[config.mk]
export PLATFORM = asap7
export DESIGN_NAME = au_prefix_or_dec
export DESIGN_NICKNAME = d
export VERILOG_FILES = /design/src/rtl/au_prefix_or_dec.sv
export SDC_FILE = /design/constraint.sdc
export NUM_CORES = 1
export LEC_CHECK = 0
export BUFFER_PORTS_ARGS = -buffer_cell BUFx2_ASAP7_75t_R
export CORE_UTILIZATION = 53
export CORNER = BC
export DETAILED_ROUTE_END_ITERATION = 12
export PLACE_DENSITY = 0.78
export RECOVER_POWER = 50
export SETUP_SLACK_MARGIN = 40.0
export SLEW_MARGIN = 20
export SYNTH_ARGS = -nofsm -noshare
export SYNTH_HDL_FRONTEND = slang
export SYNTH_SLANG_ARGS = --single-unit
[constraint.sdc]
# times in ps, capacitances in fF
create_clock -name clk -period 220 [get_ports clk]
set_input_delay 55 -clock clk [delete_from_list [all_inputs] [get_ports clk]]
set_output_delay 55 -clock clk [all_outputs]
set_load 2 [all_outputs]
[src/rtl/au_prefix_or_dec.sv]
// au_prefix_or_dec: two-stage decoder for prefix-OR (thermometer) masks.
// S1 captures the mask and its shape check; S2 captures the index, one-hot,
// zero and error results. A saturating counter tallies malformed masks that
// are actually delivered to the sink.
//
// Handshake: a transfer happens on a rising edge where valid && ready are both
// high. A producer must hold valid and data stable until ready is seen. Here
// in_ready depends combinationally only on out_ready and internal state, and
// out_valid/results come straight from registers.
module au_prefix_or_dec #(
  parameter int WIDTH = 8,
  parameter int IDXW  = $clog2(WIDTH),
  parameter int CNTW  = 8
) (
  input  logic             clk,
  input  logic             rst_n,
  input  logic             in_valid,
  output logic             in_ready,
  input  logic [WIDTH-1:0] pm,
  output logic             out_valid,
  input  logic             out_ready,
  output logic [IDXW-1:0]  idx,
  output logic [WIDTH-1:0] onehot,
  output logic             zero,
  output logic             err,
  output logic [CNTW-1:0]  err_cnt,
  input  logic             err_clr
);

  logic             s1_v;
  logic             s2_v;
  logic [WIDTH-1:0] s1_pm;
  logic             s1_bad;
  logic             s1_adv;
  logic             s2_adv;
  logic             bad_c;
  logic [WIDTH-1:0] onehot_c;
  logic [IDXW-1:0]  idx_c;
  logic             zero_c;

  // A stage may take new contents when it is empty or its successor moves on.
  assign s2_adv   = ~s2_v | out_ready;
  assign s1_adv   = ~s1_v | s2_adv;
  assign in_ready = s1_adv;
  assign out_valid = s2_v;

  // Shape check: a one sitting directly above a zero breaks the thermometer.
  assign bad_c = |(pm[WIDTH-1:1] & ~pm[WIDTH-2:0]);

  // Stage 1 register: mask plus its malformed flag.
  always_ff @(posedge clk or negedge rst_n) begin
    if (!rst_n) begin
      s1_v   <= 1'b0;
      s1_pm  <= '0;
      s1_bad <= 1'b0;
    end else if (s1_adv) begin
      s1_v <= in_valid;
      if (in_valid) begin
        s1_pm  <= pm;
        s1_bad <= bad_c;
      end
    end
  end

  // Leading-one decode of the stage-1 mask; the highest set bit wins.
  always_comb begin
    onehot_c = s1_pm & ~(s1_pm >> 1);
    zero_c   = ~|s1_pm;
    idx_c    = '0;
    for (int i = 0; i < WIDTH; i++) begin
      if (s1_pm[i]) idx_c = IDXW'(i);
    end
  end

  // Stage 2 register: results only change when a real mask moves in, so a
  // stalled or idle output keeps its last values.
  always_ff @(posedge clk or negedge rst_n) begin
    if (!rst_n) begin
      s2_v   <= 1'b0;
      idx    <= '0;
      onehot <= '0;
      zero   <= 1'b0;
      err    <= 1'b0;
    end else if (s2_adv) begin
      s2_v <= s1_v;
      if (s1_v) begin
        idx    <= idx_c;
        onehot <= onehot_c;
        zero   <= zero_c;
        err    <= s1_bad;
      end
    end
  end

  // Saturating count of delivered malformed masks; clear wins over increment.
  always_ff @(posedge clk or negedge rst_n) begin
    if (!rst_n) begin
      err_cnt <= '0;
    end else if (err_clr) begin
      err_cnt <= '0;
    end else if (s2_v && out_ready && err && (err_cnt != {CNTW{1'b1}})) begin
      err_cnt <= err_cnt + 1'b1;
    end
  end

endmodule

[asap7_excerpts/config.mk]
# Some lines of asap7/config.mk
# The design's config.mk overrides what is set with ?=.
export DONT_USE_CELLS          = *x1p*_ASAP7* *xp*_ASAP7*
export DONT_USE_CELLS          += SDF* ICG*
export PLACE_DENSITY ?= 0.60
export MIN_ROUTING_LAYER       ?= M2
export MIN_CLK_ROUTING_LAYER   ?= M4
export MAX_ROUTING_LAYER       ?= M7
[asap7_excerpts/tech.lef]
# Some lines of asap7/lef/asap7_tech_1x_201209.lef
LAYER M2
  TYPE ROUTING ;
  DIRECTION HORIZONTAL ;
  WIDTH 0.018 ;
  PITCH 0.045 0.036 ;
END M2
LAYER M3
  TYPE ROUTING ;
  DIRECTION VERTICAL ;
  PITCH 0.036 ;
  WIDTH 0.018 ;
END M3
LAYER M4
  TYPE ROUTING ;
  DIRECTION HORIZONTAL ;
  PITCH 0.048 ;
  WIDTH 0.024 ;
END M4
LAYER M5
  TYPE ROUTING ;
  DIRECTION VERTICAL ;
  PITCH 0.048 ;
  WIDTH 0.024 ;
END M5
LAYER M6
  TYPE ROUTING ;
  DIRECTION HORIZONTAL ;
  PITCH 0.064 ;
  WIDTH 0.032 ;
END M6
LAYER M7
  TYPE ROUTING ;
  DIRECTION VERTICAL ;
  PITCH 0.064 ;
  WIDTH 0.032 ;
  TYPE ROUTING ;
  DIRECTION VERTICAL ;
END M7
# Some lines of asap7/lef/asap7sc7p5t_28_R_1x_220121a.lef
SITE asap7sc7p5t
  CLASS CORE ;
  SIZE 0.054 BY 0.270 ;
END asap7sc7p5t
[asap7_excerpts/setRC.tcl]
# Some lines of asap7/setRC.tcl
# Resistance in kohm and capacitance in fF, per um of wire. Final timing uses extracted values instead.
set_layer_rc -layer M2 -resistance 4.62311E-02 -capacitance 1.84542E-01
set_layer_rc -layer M3 -resistance 3.63251E-02 -capacitance 1.53955E-01
set_layer_rc -layer M4 -resistance 2.03083E-02 -capacitance 1.89434E-01
set_layer_rc -layer M5 -resistance 1.93005E-02 -capacitance 1.71593E-01
set_layer_rc -layer M6 -resistance 1.18619E-02 -capacitance 1.76146E-01
set_layer_rc -layer M7 -resistance 1.25311E-02 -capacitance 1.47030E-01
set_wire_rc -signal -resistance 3.23151E-02 -capacitance 1.73323E-01
set_wire_rc -clock -resistance 5.13971E-02 -capacitance 1.44549E-01
[asap7_excerpts/cells.lib]
/* Parts of the Liberty data used for synthesis and timing (excerpt, values as in the source). It
   holds, for a selection of cell families, the type with the most instances after synthesis (run
   1). It also covers part of the worst setup path after layout (run 1). Delay tables are given for
   some arcs of that path, cut to the rows and columns near its slews and loads. Further tables are
   examples, with their first few index points only. All files have the units and conditions of the
   first. Everything else is left out. */
/* asap7/lib/NLDM/asap7sc7p5t_AO_RVT_FF_nldm_211120.lib.gz */
library (asap7sc7p5t_AO_RVT_FF_nldm_211120) {
  delay_model : table_lookup;
  capacitive_load_unit (1,ff);
  leakage_power_unit : "1pW";
  time_unit : "1ps";
  voltage_unit : "1V";
  nom_temperature : 0;
  nom_voltage : 0.77;
  operating_conditions (PVT_0P77V_0C) {
    process : 1;
    temperature : 0;
    voltage : 0.77;
  }
  cell (AO21x1_ASAP7_75t_R) {
    area : 0.08748;
    leakage_power () {
      value : 82.0151;
    }
    pin (Y) {
      direction : output;
      function : "(A1 * A2) + (B)";
    }
    pin (A1) {
      direction : input;
      capacitance : 0.620008;
    }
    pin (A2) {
      direction : input;
      capacitance : 0.634173;
    }
    pin (B) {
      direction : input;
      capacitance : 0.634463;
    }
  }
}
/* asap7/lib/NLDM/asap7sc7p5t_INVBUF_RVT_FF_nldm_220122.lib.gz */
library (asap7sc7p5t_INVBUF_RVT_FF_nldm_211120) {
  lu_table_template (delay_template_7x7_x1) {
    variable_1 : input_net_transition;
    variable_2 : total_output_net_capacitance;
  }
  cell (BUFx2_ASAP7_75t_R) {
    area : 0.0729;
    pin (Y) {
      direction : output;
      function : "A";
      timing () {
        related_pin : "A";
        timing_sense : positive_unate;
        timing_type : combinational;
        cell_fall (delay_template_7x7_x1) {
          index_1 ("5, 10, 20");
          index_2 ("2.88, 5.76, 11.52");
          values ( \
            "15.6055, 19.421, 26.363", \
            "17.2451, 21.0313, 27.9712", \
            "20.3794, 24.1683, 31.066" \
          );
        }
      }
    }
    pin (A) {
      direction : input;
      capacitance : 0.577042;
    }
  }
  cell (BUFx3_ASAP7_75t_R) {
    area : 0.08748;
    pin (Y) {
      direction : output;
      function : "A";
      timing () {
        related_pin : "A";
        timing_sense : positive_unate;
        timing_type : combinational;
        cell_rise (delay_template_7x7_x1) {
          index_1 ("5, 10, 20");
          index_2 ("1.44, 2.88, 5.76");
          values ( \
            "11.5991, 13.2707, 16.1685", \
            "13.1278, 14.7776, 17.6644", \
            "15.8255, 17.495, 20.3944" \
          );
        }
      }
    }
    pin (A) {
      direction : input;
      capacitance : 0.693513;
    }
  }
  cell (INVx1_ASAP7_75t_R) {
    area : 0.04374;
    leakage_power () {
      value : 32.6162;
    }
    pin (Y) {
      direction : output;
      function : "!A";
    }
    pin (A) {
      direction : input;
      capacitance : 0.683716;
    }
  }
  cell (INVx2_ASAP7_75t_R) {
    area : 0.05832;
    pin (Y) {
      direction : output;
      function : "!A";
      timing () {
        related_pin : "A";
        timing_sense : negative_unate;
        timing_type : combinational;
        cell_rise (delay_template_7x7_x1) {
          index_1 ("5, 10, 20");
          index_2 ("1.44, 2.88");
          values ( \
            "4.89116, 6.83512", \
            "6.27745, 8.52927", \
            "8.25895, 11.2629" \
          );
        }
      }
    }
    pin (A) {
      direction : input;
      capacitance : 1.32045;
    }
  }
}
/* asap7/lib/NLDM/asap7sc7p5t_SEQ_RVT_FF_nldm_220123.lib */
library (asap7sc7p5t_SEQ_RVT_FF_nldm_220123) {
  lu_table_template (delay_template_7x7) {
    variable_1 : input_net_transition;
    variable_2 : total_output_net_capacitance;
  }
  power_lut_template (passive_power_template_7x1) {
    variable_1 : input_transition_time;
  }
  cell (DFFASRHQNx1_ASAP7_75t_R) {
    area : 0.37908;
    leakage_power () {
      value : 190.671;
    }
    pin (QN) {
      direction : output;
      function : "IQN";
      timing () {
        related_pin : "CLK";
        timing_sense : non_unate;
        timing_type : rising_edge;
        cell_fall (delay_template_7x7) {
          index_1 ("20, 40");
          index_2 ("0.72, 1.44, 2.88");
          values ( \
            "40.8568, 44.7739, 51.0991", \
            "45.0069, 48.9207, 55.2367" \
          );
        }
      }
    }
    pin (CLK) {
      direction : input;
      capacitance : 0.503152;
      internal_power () {
        when : "(!D * !RESETN * !SETN * !QN)";
        rise_power (passive_power_template_7x1) {
          index_1 ("5, 10, 20");
          values ( \
            "0.3345, 0.32966, 0.324972" \
          );
        }
      }
    }
    pin (D) {
      direction : input;
      capacitance : 0.623429;
    }
    pin (RESETN) {
      direction : input;
      capacitance : 0.802909;
    }
    pin (SETN) {
      direction : input;
      capacitance : 1.16446;
    }
    ff (IQN,IQNN) {
      clear : "!SETN";
      clocked_on : "CLK";
      next_state : "!D";
      preset : "!RESETN";
    }
  }
}
Word-level counts from Yosys, hierarchy flattened
Index checks and enable logic that the tools add are counted.
{ "word_totals": {"regBits": 32, "in_bits": 13, "output_inout_bits": 23, "word_cells": 37} }
{ "classes": {"n_addsub": 1, "bitwise_logic": 8, "n_mux": 9, "reduce_logical": 9, "n_eq_ne": 1} }
{ "ops": {"columns": ["operator", "count"], "rows": [
  ["$mux 3", 6],
  ["$mux 8", 2],
  ["$add 8x1->8 const B", 1],
  ["$and 8x8->8", 1],
  ["$ne 8x8->1 const B", 1],
  ["$not 7->8", 1],
  ["$reduce_or 8->1", 1],
  ["$and 7x7->7", 1],
  ["$not 7->7", 1],
  ["$reduce_or 7->1", 1],
  ["$reduce_and 2->1", 2],
  ["$logic_and 1x1->1", 3],
  ["$not 1->1", 2],
  ["$or 1x1->1", 2],
  ["$reduce_bool 2->1", 1],
  ["$logic_not 1->1", 1],
  ["$mux 1", 1]
]} }

Depth between registers and ports, before layout
Gate-level depths: netlist (run 1).
{ "depth": {"ltp_word": 7, "ltp_mapped": 5, "mapped_depth_nobuf": 4} }

Worst setup path after synthesis (run 1)
OpenSTA, ideal clock, no wires.
{ "synth_path": {"path_type": "reg2reg", "startpoint": "reg err_cnt[0]", "endpoint": "reg err_cnt[7]", "t_arrival_ps": 159.1, "slack_ps": 45.9, "stages_incl_launch_ff": 6, "path_buffers": 1, "setup_time_ps": 15.1, "period_less_slack_ps": 174.1, "path_cell_list": "DFFASRHQNx1 BUFx6f OR3x1 OR4x1 OR5x1 AOI21x1"} }
{ "synth_between": {"elab_chain_cells": 3, "word_cells_on_any_way": 6, "classes_between": "1 x add/sub; 1 x eq/ne; 2 x mux; 2 x reduce/logical"} }
{ "synth_lines": {"columns": ["element", "line", "source"], "rows": [
  ["from (decl)", "26", "output logic [CNTW-1:0] err_cnt,"],
  ["from (signal assigned)", "102", "err_cnt <= err_cnt + 1'b1;"],
  ["$add 8x1->8 / $ne 8x8->1 (equally long branches)", "102, 101", null],
  ["$mux 8 / $logic_and 1x1->1 (equally long branches)", "101", "end else if (s2_v && out_ready && err && (err_cnt != {CNTW{1'b1}})) begin"],
  ["$mux 8 / $reduce_bool 2->1 (equally long branches)", null, null]
]} }
Several ways; a longest one is shown, not always the timed one. The select of a mux whose other input is x is not followed.
A chain may end at the register's enable or synchronous reset.

Worst setup path in the final report (run 1)
{ "layout_path": {"startpoint": "reg s2_v, in the netlist out_valid", "endpoint": "out out_valid"} }
{ "layout_lines": {"columns": ["element", "line", "source"], "rows": [
  ["from (decl)", "31", "logic s2_v;"],
  ["from (signal assigned)", "85", "s2_v <= s1_v;"],
  ["to (decl)", "20", "output logic out_valid,"]
]} }
No word-level cell between the ends.

Use of the excerpt's cells after synthesis (run 1)
{ "synth_cells_by_type": {"columns": ["cell_type", "count", "total_area_um2"], "rows": [
  ["INVx1", 36, 1.575],
  ["DFFASRHQNx1", 32, 12.131],
  ["AO21x1", 14, 1.225],
  ["BUFx2", 5, 0.364],
  ["types not in the excerpt (24)", 81, 8.311],
  ["total", 168, 23.605]
]} }

Cell delays on the worst setup path of the routed design (run 1)
With extracted wires. A load is pins plus wire; the timer also models wire resistance, so a delay can differ from the table's value at that load.
{ "layout_path_start": {"path_type": "reg2out", "launch_clk_at_ps": 36.2} }
{ "layout_arcs": {"columns": ["cell_type", "arc", "edges", "wire_delay_in_ps", "input_slew_ps", "fanout", "load_fF", "cell_delay_ps", "t_out_ps"], "rows": [
  ["DFFASRHQNx1", "CLK to QN", "rise to fall", 0.0, 20.8, 2, 1.50, 45.2, 81.4],
  ["BUFx2", "A to Y", "fall to fall", 0.1, 19.4, 5, 4.92, 22.6, 104.0],
  ["INVx2", "A to Y", "fall to rise", 0.7, 16.5, 2, 1.76, 8.1, 112.8],
  ["BUFx3", "A to Y", "rise to rise", 0.3, 9.8, 1, 2.17, 13.8, 126.9]
]} }
{ "layout_path_end": {"t_arrival_ps": 127.1, "required_ps": 165.0, "slack_ps": 37.9} }

==> run metrics, run 1 <==
status=complete, no violations; Hold Path Class=input port to flip-flop; leakage=14.5 nW; Syn-to-layout area delta=29.0%; cell count after synthesis=168; RSZ-0062 raised after global routing=true; Nets=263; CP Launch Point=out_valid; TritonCTS clock tree=done; most frequent cells in the layout=41 x BUFx2, 35 x INVx1, 32 x DFFASRHQNx1, 32 x TIEHIx1; Clock transition at path regs=21 ps; ys flop type=DFFASRHQNx1; CTS Buf Count=5; Crit Path Class=flip-flop to output port; non-filler cells, final=298; cell area after synthesis=23.6 sq um; RePlAce Congestion=0.486; global route hottest layer=M2; fin crit share=0.828; Max Cap Violations=0; total gr overflow=0; IO Count=36; Comb pwr share=0.281; main area contributors after synthesis=DFFASRHQNx1 51%, INVx1 6.7%, AO21x1 5.2%, AND3x1 4.1%, OR3x1 4.1%; Final min period=182 ps; worst path arrival time=127 ps; crit-path max FO=5; vias after detailed routing=1,729; die footprint=75.2 sq um; Worst-Skew Late Latency=36 ps; register area=12.1 sq um; dpl hpwl=309 microns; # DRC=0; WP data required=165 ps; Reg power frac=0.441; clk_skew=2.81 ps; detailed-route wire length=412 microns; overall power=0.505 mW; Starting Density=0.548; synthesized area per cell=0.141 sq um; Slew @ Worst Pin=103 ps; Peak VDD IR=3.29 mV; GRT Util Overall=0.0713; CP endpoint kind=output port; sw frac=0.330; Slew Limit Headroom=0.678; Slew Limit Fails=0; GR Util M4=0.0297; pwr/cell area=16,600 nW/um^2; clk root buf=BUFx2; core area=43.0 sq um; antenna fix cells=0; Synth Register Bits=32; min-delay src=err_clr; Multi-input gate area=9.36 sq um; final hold violations=0; first-pass GRT wire length=685 microns; Max Freq=5490 MHz; register area share after synthesis=0.514; most common cell after layout, fill and taps aside=BUFx2; clock share of power=0.278; largest net degree at the start of global routing=33; M3 global-route usage=0.127; placed insts=278; share of post-route cells with drive strength above 1=0.296; final core utilization=0.707; R2R Path Start=err_cnt[1]; hold_ws=25.7 ps; switching power=0.166 mW; Setup TNS Final=0 ps; port bufs=35; Synth warnings=1; FP Rows=24; M2 Use GR=0.167; library cells used by synthesis=28; Startpoint Class=flip-flop; First-pass DRT Iterations=3; vias per std cell=5.80; asr flop ratio synth=1.00; WL/cell=1.38 microns; number of clock sinks=32; Yosys top cell by area=DFFASRHQNx1; clock buffer depth=2; initial drt markers=29; Die W=8.67 microns; Die Ht=8.67 microns; number of global-route vias before repair=1,596; internal power=0.338 mW; setup violators final=0; antenna viol nets, final=0; Yosys top cell area share=0.514; # fillers=244; H-Tree Depth=2
## per-stage QoR
step | area [sq um] | setup WS, ps
3_5_place_dp | 28.6 | 30.1
3_3_place_gp | 28.6 | 30.4
4_1_cts | 30.2 | 24.9
2_1_floorplan | 25.0 | 45.9
6_report | 30.4 | 37.9
5_1_grt | 30.4 | 34.5
## synthesized netlist by cell type (3+ instances only)
master / instances
INVx1: 36
AOI21x1: 3
DFFASRHQNx1: 32
OR3x1: 11
OR4x1: 5
NAND2x1: 6
NOR2x1: 9
AND4x1: 3
BUFx2: 5
AND3x1: 11
OAI21x1: 6
AO21x1: 14
AND2x2: 6
## power groups by stage
| stage | logic, mW | registers (mW) | clock network, mW |
|---|---|---|---|
| 2_1_floorplan | 0.0947 | 0.227 | 0 |
| 3_3_place_gp | 0.131 | 0.229 | 0 |
| 3_5_place_dp | 0.132 | 0.230 | 0 |
| 4_1_cts | 0.140 | 0.223 | 0.142 |
| 5_1_grt | 0.149 | 0.224 | 0.147 |
| 6_report | 0.142 | 0.223 | 0.140 |
## critical path, stage by stage, from the launching register on
cell and delay [ps]:
DFFASRHQNx1 45, BUFx2 23, INVx2 8, BUFx3 14
## routing by layer
metal	part of all wire	wire [microns]
M2	0.41	170
M3	0.45	184
M4	0.090	37
M5	0.049	20
M6	0	0
M7	0	0
## cells by family after synthesis
kind of cell	share of synthesized area
compound gates	0.175
buf+inv	0.0883
flops	0.514
other cells	0.00185
simple gates	0.221
## worst paths after layout
| kind | end | cells after the start | slack [ps] |
|---|---|---|---|
| setup / recovery | out_valid | 3 | 38 |
| hold / removal | err_cnt[7] | 2 | 26 |
| setup reg to reg | err_cnt[7] | 4 | 45 |
| max in group asynchronous | onehot[4] | 1 | 166 |
| min in group asynchronous | s1_bad | 1 | 30 |
| hold reg to reg | onehot[5] | 1 | 38 |
## cell type report
type                            instances  area share
Inverter                               36      0.0522
Timing Repair Buffer                   50       0.126
Clock buffer                            7      0.0235
Multi-Input combinational cell         93       0.307
Sequential cell                        32       0.398
Tie cell                               32      0.0460
Tap cell                               48      0.0460
## state kept, by name (all words and copies together), names as in the netlist
signal / cells
err: 1
zero: 1
idx: 3
out_valid: 1
onehot: 8
err_cnt: 8
s1_pm: 8
s1_v: 1
s1_bad: 1
## repair_timing
item,in CTS,in global routing
endpoints found under the setup margin,7,3
pin swaps,0,2
endpoints found under the hold margin,0,0
setup buffers,10,3
gates resized for setup,3,1
hold buffers,0,0
No activity file was read; power rests on OpenSTA's default activity.
==> run 2, diff against run 1 <==
==> constraint.sdc (replaced) <==
# times in ps, capacitances in fF
create_clock -name clk -period 171 [get_ports clk]
set_input_delay 42.75 -clock clk [delete_from_list [all_inputs] [get_ports clk]]
set_output_delay 42.75 -clock clk [all_outputs]
set_load 2 [all_outputs]
==> run metrics, run 2 (same netlist as run 1, synthesis figures left out) <==
number of global-route vias before repair=1,859 (+16%); most frequent cells in the layout=69 x BUFx3, 32 x DFFASRHQNx1, 32 x TIEHIx1; # fillers=186 (-24%); crit-path cells=OR3x2, BUFx3; vias per std cell=5.94 (+2.4%); final hold violations=0 (unchanged); setup violators final=0 (unchanged); Final min period=167 ps; RSZ-0062 raised after global routing=true; R2R Path Start=out_valid; Nets=308 (+17%); die footprint=75.2 sq um (unchanged); top flop regs=err_cnt: 8 flops, onehot: 8 flops, s1_pm: 8 flops; Worst-Skew Late Latency=38 ps (+2 ps); Multi-input gate area=10.3 sq um (+10%); port bufs=35 (unchanged); Max Cap Violations=0 (unchanged); hold path endpoint=err_cnt[7]; Die Ht=8.67 microns (unchanged); most common cell after layout, fill and taps aside=BUFx3; clock buffer depth=2 (unchanged); First-pass DRT Iterations=2 (-1); antenna fix cells=0 (unchanged); CP Depth=2 (-1); share of post-route cells with drive strength above 1=0.464 (+0.168); pwr/cell area=20,500 nW/um^2 (+24%); pre-CTS WS=10.5 ps (-19.6 ps); clk_skew=3.36 ps (+0.549 ps); leakage=21.9 nW (+50%); min-delay src=err_clr; H-Tree Depth=2 (unchanged); Starting Density=0.548 (unchanged); WL M2=161 microns (-5.3%); crit-path max FO=2 (-3); cell family with most CP delay=flip-flops; final setup margin=3.98 ps (-33.9 ps); register area=12.1 sq um (unchanged); FP Rows=24 (unchanged); # DRC=0 (unchanged); vias after detailed routing=2,038 (+18%); worst path arrival time=124 ps (-3 ps); WL/cell=1.52 microns (+9.7%); largest net degree at the start of global routing=33 (unchanged); final instance area=36.5 sq um (+20%); Hold Path Class=input port to flip-flop; fin crit share=0.977; status=complete, no violations; GRT Util Overall=0.0870 (+0.0158); clk root buf=BUFx2; reg2reg end=idx[0]; placed insts=289 (+4.0%); total gr overflow=0 (unchanged); IO Count=36 (unchanged); Slew Limit Fails=0 (unchanged); non-filler cells, final=343 (+15%); WP data required=128 ps (-37 ps); Max Freq=5990 MHz; routed wl M4=70 microns (+89%); dpl hpwl=328 microns (+6.0%); Peak VDD IR=4.05 mV (+23%); TritonCTS clock tree=done; number of clock sinks=32 (unchanged); Slew Limit Headroom=0.676 (-0.00153); first-pass GRT wire length=834 microns (+22%); Setup TNS Final=0 ps (unchanged); antenna viol nets, final=0 (unchanged); FF-to-FF path depth=7 (+3); CTS Buf Count=5 (unchanged); initial drt markers=15 (-48%); Post-DP Area=29.7 sq um (+4.0%); Crit Path Class=flip-flop to output port; hold depth=2 (unchanged); RePlAce Congestion=0.493 (+1.6%); detailed-route wire length=520 microns (+26%); R2R setup slack=8 ps (-37 ps); CP bufs+invs=1 (-2); CP endpoint kind=output port; Syn-to-layout area delta=54.4%; final core utilization=0.847 (+0.140); core area=43.0 sq um (unchanged); Crit-path slowest cell=DFFASRHQNx1; CP max stage delay=45 ps (about the same); M3 wire length=269 microns (+46%); Die W=8.67 microns (unchanged); Startpoint Class=flip-flop; Clock transition at path regs=22 ps (about the same); Slew @ Worst Pin=104 ps (+0.491 ps)
[run 2: changes by cell type in the layout (fill, tap and decap cells not counted), moves of 4 or more]
cell	delta
BUFx3	+55
BUFx2	-23
NAND2x1	-4
INVx2	+8
BUFx6f	+13
NAND2x2	+4
INVx1	-9
[run 2: what timing repair did]
action / CTS / global route
hold buffers: 0 / 0
cloned: 1 / 0
setup buffers: 34 / 12
pin swaps: 17 / 4
resized for setup: 51 / 9
endpoints found under the setup margin: 53 / 54
hold endpoints to repair: 0 / 0
[run 2: how the worst max path moves through the flow]
stage	startpoint	to
2_1_floorplan	err_cnt[0]	err_cnt[7]
3_3_place_gp	out_ready	in_ready
3_5_place_dp	out_ready	in_ready
4_1_cts	out_valid	in_ready
5_1_grt	s1_v	in_ready
6_report	out_valid	in_ready
[run 2: report_power, final]
| part | switching, mW | internal [mW] |
|---|---|---|
| Combinational | 0.128 | 0.161 |
| Clock | 0.0903 | 0.0860 |
| Sequential | 0.0237 | 0.259 |
[run 2: routing by layer]
metal  vias to the layer above  share of wire  global-route usage
M7                           -              0                   0
M2                        1090           0.31               0.177
M3                         144           0.52               0.178
M1                         779              -                   -
M4                          25           0.13              0.0400
M6                           0              0                   0
M5                           0          0.037              0.0300
[run 2: stage by stage]
step / hold slack [ps] / total power [mW]
detailed placement: 38.1 / 0.475
floorplan: 25.8 / 0.421
CTS: 12.5 / 0.716
global placement: 37.7 / 0.473
finish: 13.3 / 0.747
global route: 12.1 / 0.771
[run 2: layout make-up]
cell class                      count  share of cell area
Sequential cell                    32               0.333
Tie cell                           32              0.0384
Timing Repair Buffer               94               0.242
Clock buffer                        7              0.0184
Multi-Input combinational cell     94               0.283
Tap cell                           48              0.0384
Inverter                           36              0.0476
==> run 3, diff against run 2 <==
--- a/config.mk
+++ b/config.mk
@@ -5,11 +5,12 @@
 export SDC_FILE = /design/constraint.sdc
 export NUM_CORES = 1
 export LEC_CHECK = 0
+export ABC_AREA = 1
 export BUFFER_PORTS_ARGS = -buffer_cell BUFx2_ASAP7_75t_R
 export CORE_UTILIZATION = 53
 export CORNER = BC
 export DETAILED_ROUTE_END_ITERATION = 12
-export PLACE_DENSITY = 0.78
+export PLACE_DENSITY = 0.77
 export RECOVER_POWER = 50
 export SETUP_SLACK_MARGIN = 40.0
 export SLEW_MARGIN = 20
==> run metrics, run 3 <==
status=complete, but fails checks; failing checks=setup timing; First-pass DRT Iterations=4 (+2); main area contributors after synthesis=DFFASRHQNx1 47%, AO21x1 7.8%, INVx1 7.2%, NOR2x1 7.2%, OAI21x1 6.4%; Syn-to-layout area delta=58.0%; CP max stage delay=49 ps (+4 ps); RSZ-0062 raised after global routing=true; antenna viol nets, final=0 (unchanged); core area=46.7 sq um (+8.4%); clk_skew=3.25 ps (-0.104 ps); crit-path max FO=2 (unchanged); crit-path cells=NOR2x1, AND2x4, INVx3, BUFx6f; ys flop type=DFFASRHQNx1; pwr/cell area=20,300 nW/um^2 (-0.89%); Yosys top cell area share=0.472 (-0.0417); library cells used by synthesis=27 (-3.6%); # fillers=180 (-3.2%); top-count cell post-synth=INVx1; antenna fix cells=0 (unchanged); Yosys top cell by area=DFFASRHQNx1; R2R Path Start=out_valid; Hold Path Class=input port to flip-flop; Worst-Skew Late Latency=38 ps (about the same); synth cell count leaders=42 x INVx1, 32 x DFFASRHQNx1, 23 x AO21x1; Starting Density=0.551 (+0.00218); top flop regs=err_cnt: 8 flops, onehot: 8 flops, s1_pm: 8 flops; H-Tree Depth=2 (unchanged); vias after detailed routing=2,229 (+9.4%); GRT Util Overall=0.0977 (+0.0107); clk root buf=BUFx2; die footprint=80.3 sq um (+6.8%); number of global-route vias before repair=2,075 (+12%); vias per std cell=5.85 (-1.5%); min-delay src=err_clr; Max Cap Violations=0 (unchanged); hold_ws=11.1 ps (-2.16 ps); Clock transition at path regs=24 ps (+2 ps); share of post-route cells with drive strength above 1=0.483 (+0.0190); Startpoint Class=flip-flop; IO Count=36 (unchanged); hold path endpoint=err_cnt[3]; WP data required=128 ps (about the same); total gr overflow=0 (unchanged); port bufs=35 (unchanged); FF-to-FF path depth=9 (+2); worst path arrival time=139 ps (+14 ps); CP bufs+invs=2 (+1); Slew Limit Headroom=0.675 (-0.000694); TritonCTS clock tree=done; cell area after synthesis=25.7 sq um (+8.8%); synthesized area per cell=0.137 sq um (-2.7%); asr flop ratio synth=1.00 (unchanged); FP Rows=25 (+4.2%); CP endpoint kind=output port; hold depth=2 (unchanged); detailed-route wire length=630 microns (+21%); dpl hpwl=337 microns (+3.0%); RePlAce Congestion=0.529 (+7.3%); R2R setup slack=-9 ps (-17 ps); cell count after synthesis=188 (+12%); reg2reg end=s1_pm[4]; Synth Register Bits=32 (unchanged); Slew Limit Fails=0 (unchanged); Die Ht=8.96 microns (+3.3%); register area share after synthesis=0.472 (-0.0417); Nets=343 (+11%); fin crit share=1.06 (+0.0840); Peak VDD IR=5.50 mV (+36%); number of clock sinks=32 (unchanged); initial drt markers=49 (+34); first-pass GRT wire length=972 microns (+17%); Crit-path slowest cell=DFFASRHQNx1; # DRC=0 (unchanged); final hold violations=0 (unchanged); clock buffer depth=2 (unchanged); leakage=24.6 nW (+13%); CTS Buf Count=5 (unchanged); final setup margin=-10.4 ps (-14.4 ps); setup violators final=11 (+11); Max Freq=5510 MHz (-7.9%); WL/cell=1.65 microns (+9.1%); most common cell after layout, fill and taps aside=BUFx3; cell family with most CP delay=flip-flops; most frequent cells in the layout=83 x BUFx3, 32 x DFFASRHQNx1, 32 x TIEHIx1; Synth warnings=1 (unchanged); final core utilization=0.870 (+0.0231); Die W=8.96 microns (+3.3%); largest net degree at the start of global routing=33 (unchanged); Crit Path Class=flip-flop to output port; Slew @ Worst Pin=104 ps (+0.222 ps); cts hold-fix bufs=0 (unchanged); Final min period=181 ps (+14.4 ps)
run 3: changes by cell type in the layout (fill, tap and decap cells not counted), sizes merged, moves of 6 or more:
cell | previous run | this run
OAI21 | 6 | 14
NAND3 | 0 | 6
BUF | 101 | 114
OR3 | 11 | 0
NAND2 | 6 | 16
AND3 | 11 | 5
INV | 36 | 43
NOR2 | 9 | 24
AO21 | 15 | 23
run 3: kinds of logic after synthesis:
| group | after synthesis | synth area share |
|---|---|---|
| simple gates | 57 | 0.224 |
| compound gates | 51 | 0.205 |
| buf+inv | 46 | 0.0908 |
| flops | 32 | 0.472 |
| xor+xnor | 1 | 0.00624 |
| other cells | 1 | 0.00170 |
run 3: worst max-delay path by stage:
stage / cells past startpoint / slack, ps / to / start
after global placement: 6 / 5 / onehot[4] / out_ready
after detailed placement: 6 / 4 / onehot[4] / out_ready
final: 4 / -10 / in_ready / out_valid
after CTS: 4 / -5 / in_ready / out_valid
after global routing: 9 / -13 / s1_pm[6] / out_valid
after floorplan: 6 / 5 / err_cnt[7] / err_cnt[0]
run 3: per-stage QoR:
stage / instances / worst slack [ps] / area (sq um) / setup TNS (ps) / total power, mW
after floorplan: 219 / 4.60 / 27.5 / 0 / 0.444
after global placement: 314 / 4.79 / 32.3 / 0 / 0.500
after detailed placement: 314 / 3.68 / 32.3 / 0 / 0.502
after CTS: 369 / -5.16 / 38.9 / -26.5 / 0.796
after global routing: 381 / -13.4 / 40.6 / -121 / 0.848
final: 381 / -10.4 / 40.6 / -74.3 / 0.825
run 3: cell type report:
class | count | area (sq um) | area share
tap | 50 | 1.46 | 0.0359
inverter | 42 | 2.07 | 0.0510
clock buffer | 7 | 0.831 | 0.0205
tie | 32 | 1.40 | 0.0345
timing repair buffer | 107 | 9.89 | 0.244
multi-input combinational | 110 | 12.7 | 0.313
clock inverter | 1 | 0.102 | 0.00251
sequential | 32 | 12.1 | 0.299
run 3: repair_timing:
item	4_1_cts	5_1_grt
cloned	2	0
resized for setup	49	11
setup buffers	45	12
pin swaps	9	8
endpoints found under the setup margin	53	53
run 3: metal layers:
metal / wire [microns] / track usage / vias up
M7: 0 / 0 / -
M5: 34 / 0.0236 / 0
M3: 332 / 0.212 / 174
M2: 198 / 0.203 / 1186
M6: 0 / 0 / 0
M1: - / - / 835
M4: 64 / 0.0341 / 34
run 3: worst reg2reg max path, delay by kind of cell, from the launching register on:
kind | cells | stage delay, ps
AO/OA/AOI/OAI | 1 | 12
buffers and inverters | 4 | 53
flip-flops | 1 | 49
AND/OR/NAND/NOR | 4 | 54
run 3: report_power, final:
group | switching (mW) | internal, mW
Sequential | 0.0274 | 0.259
Combinational | 0.150 | 0.158
Clock | 0.107 | 0.123
Total | 0.284 | 0.541
